### config.mk
export PLATFORM = ihp-sg13g2
export DESIGN_NAME = serial_adder_fsm_flat
export DESIGN_NICKNAME = d
export VERILOG_FILES = /design/src/rtl/serial_adder_if.sv /design/src/rtl/serial_adder_fsm.sv /design/src/flat_wrapper.sv
export SDC_FILE = /design/constraint.sdc
export NUM_CORES = 1
export LEC_CHECK = 0
export ABC_CLOCK_PERIOD_IN_PS = 1200
export BUFFER_PORTS_ARGS = -buffer_cell sg13g2_buf_4
export CAP_MARGIN = 20
export CORE_MARGIN = 20
export CORE_UTILIZATION = 56
export CTS_BUF_LIST = sg13g2_buf_2
export CTS_CLUSTER_SIZE = 4
export DETAILED_ROUTE_END_ITERATION = 6
export GPL_ROUTABILITY_DRIVEN = 0
export PLACE_DENSITY_LB_ADDON = 0.25
export RECOVER_POWER = 100
export SLEW_MARGIN = 20
export SYNTH_ARGS = -nofsm -noshare
export SYNTH_HDL_FRONTEND = slang
export SYNTH_SLANG_ARGS = --single-unit
### constraint.sdc
create_clock -name clk -period 1.2 [get_ports clk]
set_clock_uncertainty 0.2 [all_clocks]
set_input_delay 0.12 -clock clk [delete_from_list [all_inputs] [get_ports clk]]
set_output_delay 0.12 -clock clk [all_outputs]
set_load 0.05 [all_outputs]
### src/rtl/serial_adder_if.sv
// Serial adder request/result bus.
// The optional sub signal exists only when SERIAL_ADDER_SUB_EN is defined.
interface serial_adder_if #(
  parameter int unsigned WIDTH = 8
);
  logic             start;
  logic [WIDTH-1:0] a;
  logic [WIDTH-1:0] b;
  logic             c_in;
`ifdef SERIAL_ADDER_SUB_EN
  logic             sub;
`endif
  logic             busy;
  logic             done;
  logic [WIDTH-1:0] sum;
  logic             c_out;

  // Requester side: issues operands, observes status and result
  modport master (
    output start, a, b, c_in,
`ifdef SERIAL_ADDER_SUB_EN
    output sub,
`endif
    input  busy, done, sum, c_out
  );

  // Adder side
  modport slave (
    input  start, a, b, c_in,
`ifdef SERIAL_ADDER_SUB_EN
    input  sub,
`endif
    output busy, done, sum, c_out
  );
endinterface

### src/rtl/serial_adder_fsm.sv
// Bit-serial adder: one full-adder step per SHIFT cycle, LSB first.
// Optional feature macro: SERIAL_ADDER_SUB_EN (adds bus.sub for a-b).
module serial_adder_fsm #(
  parameter int unsigned WIDTH = 8
) (
  input logic           clk,
  input logic           rst_n,
  serial_adder_if.slave bus
);
  localparam int unsigned CNT_W = $clog2(WIDTH) + 1;

  typedef enum logic [1:0] {
    IDLE  = 2'd0,
    SHIFT = 2'd1,
    DONE  = 2'd2
  } state_t;

  state_t           state_q, state_d;
  logic [WIDTH-1:0] a_q, a_d;
  logic [WIDTH-1:0] b_q, b_d;
  logic [WIDTH-1:0] acc_q, acc_d;
  logic [CNT_W-1:0] cnt_q, cnt_d;
  logic             carry_q, carry_d;
  logic [WIDTH-1:0] sum_q, sum_d;
  logic             c_out_q, c_out_d;
  logic             busy_q, busy_d;
  logic             done_q, done_d;

  logic [WIDTH-1:0] load_b;
  logic             load_c;
  logic             s_bit;
  logic             c_nxt;

  // Operand/carry values captured when a start is accepted
`ifdef SERIAL_ADDER_SUB_EN
  assign load_b = bus.sub ? ~bus.b : bus.b;
  assign load_c = bus.sub | bus.c_in;
`else
  assign load_b = bus.b;
  assign load_c = bus.c_in;
`endif

  // Full-adder step on the operand LSBs and the carry flop
  always_comb begin
    s_bit = a_q[0] ^ b_q[0] ^ carry_q;
    c_nxt = (a_q[0] & b_q[0]) | (a_q[0] & carry_q) | (b_q[0] & carry_q);
  end

  // Next-state and datapath update
  always_comb begin
    state_d = state_q;
    a_d     = a_q;
    b_d     = b_q;
    acc_d   = acc_q;
    cnt_d   = cnt_q;
    carry_d = carry_q;
    sum_d   = sum_q;
    c_out_d = c_out_q;

    case (state_q)
      IDLE, DONE: begin
        if (bus.start) begin
          a_d     = bus.a;
          b_d     = load_b;
          carry_d = load_c;
          cnt_d   = '0;
          state_d = SHIFT;
        end else begin
          state_d = IDLE;
        end
      end
      SHIFT: begin
        a_d     = a_q >> 1;
        b_d     = b_q >> 1;
        carry_d = c_nxt;
        acc_d   = {s_bit, acc_q[WIDTH-1:1]};
        cnt_d   = cnt_q + CNT_W'(1);
        if (cnt_q == CNT_W'(WIDTH - 1)) begin
          // Last step: publish the word including the bit formed this cycle
          state_d = DONE;
          sum_d   = {s_bit, acc_q[WIDTH-1:1]};
          c_out_d = c_nxt;
        end
      end
      default: state_d = IDLE;
    endcase

    busy_d = (state_d == SHIFT);
    done_d = (state_d == DONE);
  end

  // State, datapath and output registers
  always_ff @(posedge clk or negedge rst_n) begin
    if (!rst_n) begin
      state_q <= IDLE;
      a_q     <= '0;
      b_q     <= '0;
      acc_q   <= '0;
      cnt_q   <= '0;
      carry_q <= 1'b0;
      sum_q   <= '0;
      c_out_q <= 1'b0;
      busy_q  <= 1'b0;
      done_q  <= 1'b0;
    end else begin
      state_q <= state_d;
      a_q     <= a_d;
      b_q     <= b_d;
      acc_q   <= acc_d;
      cnt_q   <= cnt_d;
      carry_q <= carry_d;
      sum_q   <= sum_d;
      c_out_q <= c_out_d;
      busy_q  <= busy_d;
      done_q  <= done_d;
    end
  end

  assign bus.busy  = busy_q;
  assign bus.done  = done_q;
  assign bus.sum   = sum_q;
  assign bus.c_out = c_out_q;
endmodule

### src/flat_wrapper.sv
// flat-port wrapper written by rule: the top's interface ports become plain ports
module serial_adder_fsm_flat 
#(
  parameter int unsigned WIDTH = 8
)
  (clk, rst_n, bus_start, bus_a, bus_b, bus_c_in, bus_busy, bus_done, bus_sum, bus_c_out);
  serial_adder_if #(.WIDTH(WIDTH)) bus_i ();
  input logic clk;
  input logic rst_n;
  input wire logic [$bits(bus_i.start)-1:0] bus_start;
  input wire logic [$bits(bus_i.a)-1:0] bus_a;
  input wire logic [$bits(bus_i.b)-1:0] bus_b;
  input wire logic [$bits(bus_i.c_in)-1:0] bus_c_in;
  output wire logic [$bits(bus_i.busy)-1:0] bus_busy;
  output wire logic [$bits(bus_i.done)-1:0] bus_done;
  output wire logic [$bits(bus_i.sum)-1:0] bus_sum;
  output wire logic [$bits(bus_i.c_out)-1:0] bus_c_out;
  assign bus_i.start = bus_start;
  assign bus_i.a = bus_a;
  assign bus_i.b = bus_b;
  assign bus_i.c_in = bus_c_in;
  assign bus_busy = bus_i.busy;
  assign bus_done = bus_i.done;
  assign bus_sum = bus_i.sum;
  assign bus_c_out = bus_i.c_out;
  serial_adder_fsm #(.WIDTH(WIDTH)) u_core (.clk(clk), .rst_n(rst_n), .bus(bus_i));
endmodule
==> impl_summary.log <==
[metrics] antenna cell count: 0
[metrics] Tightest Pin Transition: 0.234 ns
[metrics] vias per std cell: 5.75
[metrics] number of sinks handled by clock tree synthesis: 39
[metrics] power density over the cells: approximately 1300 nW/um2
[metrics] number of top-level pins: 31
[metrics] Detail Route Metal3 WL: 2150 um
[metrics] worst hold slack across all endpoints: 0.00620 ns
[metrics] slack of the worst reg-to-reg path: 0.07 ns
[metrics] top cells by instance count after synthesis: 39 x dfrbpq_1, 17 x inv_1, 16 x nor2_1, 14 x a221oi_1, 14 x mux2_1
[metrics] overall die width: 114 um
[metrics] routed length on Metal2: 2880 um
[metrics] routed wire length per instance: 23.4 um
[metrics] number of antenna violations at the first check in global routing: 0
[metrics] Max VDD drop: 0.00731 V
[metrics] Unique masters post-synth: 26
[metrics] placeable core area: 5030 um2
[metrics] number of cells upsized or downsized after cts: 0
[metrics] number of max-fanout violations in the final report: 0
[metrics] share of the yosys chip area belonging to registers: 61.7%
[metrics] Rel. slew slack: just over 90%
[metrics] die extent in y: 114 um
[metrics] combined area of all synthesized cells: ~3100 um2
[metrics] number of setup violations in the final report: 0
[metrics] sequential cell fraction of total power: a little under three fifths
[metrics] Synth Instances: about 140
[metrics] antenna-violating nets left: 0
[metrics] Worst Setup End Kind: register
[metrics] Gate power share: 32.9%
[metrics] wire length after detailed routing: 5120 um
[metrics] root buffer cell: buf_2
[metrics] global-route wire length before repair: 8590 um
[metrics] number of buffers on the longest clock path: 2
[metrics] largest net degree at the start of global routing: 9
[metrics] fmax: between 800 and 900 MHz
[metrics] startpoint types: register
[metrics] final critical path time including I/O delays and setup: 1.13 ns
[metrics] post-synth top area cell: dfrbpq_1
[metrics] detailed-route via count: 1,260
[metrics] leakage power summed over all cells: 0.0997 uW
[metrics] maximum net fanout on the critical path: 7
[metrics] area growth from synthesis to layout: 26.9%
[metrics] count of state elements after synthesis: 39
[metrics] number of global-route vias before repair: 1,373
[metrics] Worst-Skew Late Latency: approximately 0.25 ns
[metrics] # Max-Cap Violations: 0
[metrics] fraction of power consumed by the clock network: 10.2%
[metrics] number of standard-cell rows in the floorplan: 18
[metrics] Post-Syn Area per Cell: 22.0 um2
[metrics] total placed instance area: roughly 3600 um2
[metrics] number of warning messages in the yosys log: 1
[metrics] H-tree depth: 3
[metrics] status: completed
[metrics] internal power summed over all cells: 3650 uW
[metrics] initial drt markers: 87
[metrics] DPL Wire Length: 3790 um
[metrics] initial core utilization: 61.6%
[metrics] path type of the worst setup path: register to register
[metrics] sum of Metal4 wire segment lengths after detailed routing: 94 um
[metrics] final cell utilization of the core: 78.2%
[metrics] worst endpoint required time: 1.12 ns
[metrics] most area-consuming cells after synthesis: dfrbpq_1 62%, mux2_1 8.2%, a221oi_1 6.6%
[metrics] total DRC errors in the routed layout: 0
[metrics] fin crit share: between 90% and 100%
[metrics] most frequently used cell type in the post-synthesis netlist: dfrbpq_1
[metrics] summed area of non-filler cells in the final layout: about 3900 um2
[metrics] clock transition at the registers of the reported paths: 0.07 ns
[metrics] fraction of synthesized cell area taken by the top area cell type: 61.7%
[metrics] total global routing track utilization: 6.07%
[metrics] first-pass iteration count of the detailed router: 4
[metrics] worst endpoint data arrival time: approximately 1.1 ns
[metrics] count of final hold-check violations: 0
[metrics] clock tree from TritonCTS: built
[metrics] switching power summed over all nets: 1390 uW
[metrics] filler instances: 199
[metrics] port bufs: 30
[metrics] DIE AREA: 13,100 um2
[metrics] switching portion of total power: 27.6%
[metrics] most common flop cell mapped by yosys: dfrbpq_1
[metrics] RSZ-0062 raised after global routing: false
[metrics] sum of negative setup slack: 0 ns
[metrics] worst hold path type: primary input to register
[metrics] number of well taps: 0
[metrics] number of buffers added by the clock tree synthesis step: 9
[metrics] fraction of layout instances using a drive strength above 1: 19.2%
[metrics] net count of the finished layout: 235
[metrics] fin. max-slew vios: 0
[metrics] GRT Residual Overflow: 0
[metrics] net count of the mapped netlist: 161
## power groups by stage
stage / logic [uW] / clock network [uW] / registers (uW)
after CTS: 1760 / 520 / 2890
final: 1660 / 516 / 2870
after global placement: 1660 / 0 / 2900
after detailed placement: 1720 / 0 / 2920
after global routing: 1820 / 573 / 2920
after floorplan: 1020 / 0 / 3130
## layer usage
layer | vias to the layer above | GRT usage, % | part of all wire [%]
Metal1 | 668 | - | -
Metal2 | 573 | 16.5 | 56
Metal3 | 19 | 8.63 | 42
Metal4 | 0 | 0.112 | 1.8
Metal5 | - | 0 | 0
## cells by family (layout without fill, tap and decap cells)
group | Yosys count | after routing | share of synthesized area, %
simple gates | 33 | 33 | 9.67
mux | 20 | 20 | 12.1
xor+xnor | 3 | 3 | 1.41
buf+inv | 24 | 102 | 6.03
compound gates | 22 | 22 | 9.14
flops | 39 | 39 | 61.7
## area by class of cell
class                   instances  area, um2  area share (%)
repair buffers                 70        804            20.4
clock inverters                 1       5.44           0.138
inverters                      17       92.5            2.35
flip-flops and latches         39       1910            48.6
clock buffers                  14        127            3.23
multi-input cells              78        991            25.2
## metrics by stage
| stage | setup slack (ns) | power (uW) | std cells |
|---|---|---|---|
| 2_1_floorplan | 0.0190 | 4150 | 141 |
| 3_5_place_dp | 0.0676 | 4640 | 184 |
| 4_1_cts | 0.0493 | 5170 | 217 |
| 3_3_place_gp | 0.127 | 4560 | 184 |
| 6_report | 0.0668 | 5040 | 219 |
| 5_1_grt | 0.00813 | 5320 | 219 |
## registers in the layout, summed over array words and instances (netlist names)
register / cells
u_core.a_q: 8
u_core.acc_q: 7
u_core.b_q: 8
u_core.bus.c_out: 1
u_core.bus.done: 1
u_core.bus.sum: 8
u_core.carry_q: 1
u_core.cnt_q: 4
u_core.state_q: 1
## critical path, cell delays in order (launching register included)
cell      delay (ns)
dfrbpq_1        0.24
nand2_1         0.09
nor4_2          0.14
buf_2           0.17
mux2_1          0.18
## path summary, 6_finish.rpt
check                                            startpoint                            end  depth (start not counted)
min in group asynchronous                             rst_n    u_core.cnt_q[2]$_DFFE_PN0P_                          2
worst min-delay path                              bus_start    u_core.cnt_q[3]$_DFFE_PN0P_                          4
worst max-delay path            u_core.cnt_q[1]$_DFFE_PN0P_  u_core.bus.sum[0]$_DFFE_PN0P_                          4
worst max register to register  u_core.cnt_q[1]$_DFFE_PN0P_  u_core.bus.sum[0]$_DFFE_PN0P_                          4
worst min register to register    u_core.a_q[6]$_DFFE_PN0P_      u_core.a_q[5]$_DFFE_PN0P_                          2
max in group asynchronous                             rst_n      u_core.bus.done$_DFF_PN0_                          4
## what timing repair did
item | CTS | global route
endpoints found under the setup margin | 0 | 6
endpoints found under the hold margin | 23 | 0
hold buffers | 18 | 0
setup buffers | 0 | 2
## cells in the final DEF (no fill, tap or decap), types with 2 or more instances in the layout
master | synthesis | layout
dlygate4sd3_1 | 0 | 18
nand2b_1 | 2 | 3
mux2_1 | 14 | 14
nor2_1 | 16 | 17
o21ai_1 | 3 | 3
a221oi_1 | 14 | 14
a21o_1 | 2 | 2
and2_1 | 2 | 2
inv_1 | 17 | 18
buf_2 | 2 | 15
nand2_1 | 3 | 3
a21oi_1 | 3 | 3
nand3_1 | 2 | 2
buf_1 | 2 | 33
dfrbpq_1 | 39 | 38
buf_4 | 1 | 18
mux2_2 | 6 | 6
and3_1 | 2 | 2
xnor2_1 | 2 | 2
No activity file was read; power rests on OpenSTA's default activity.
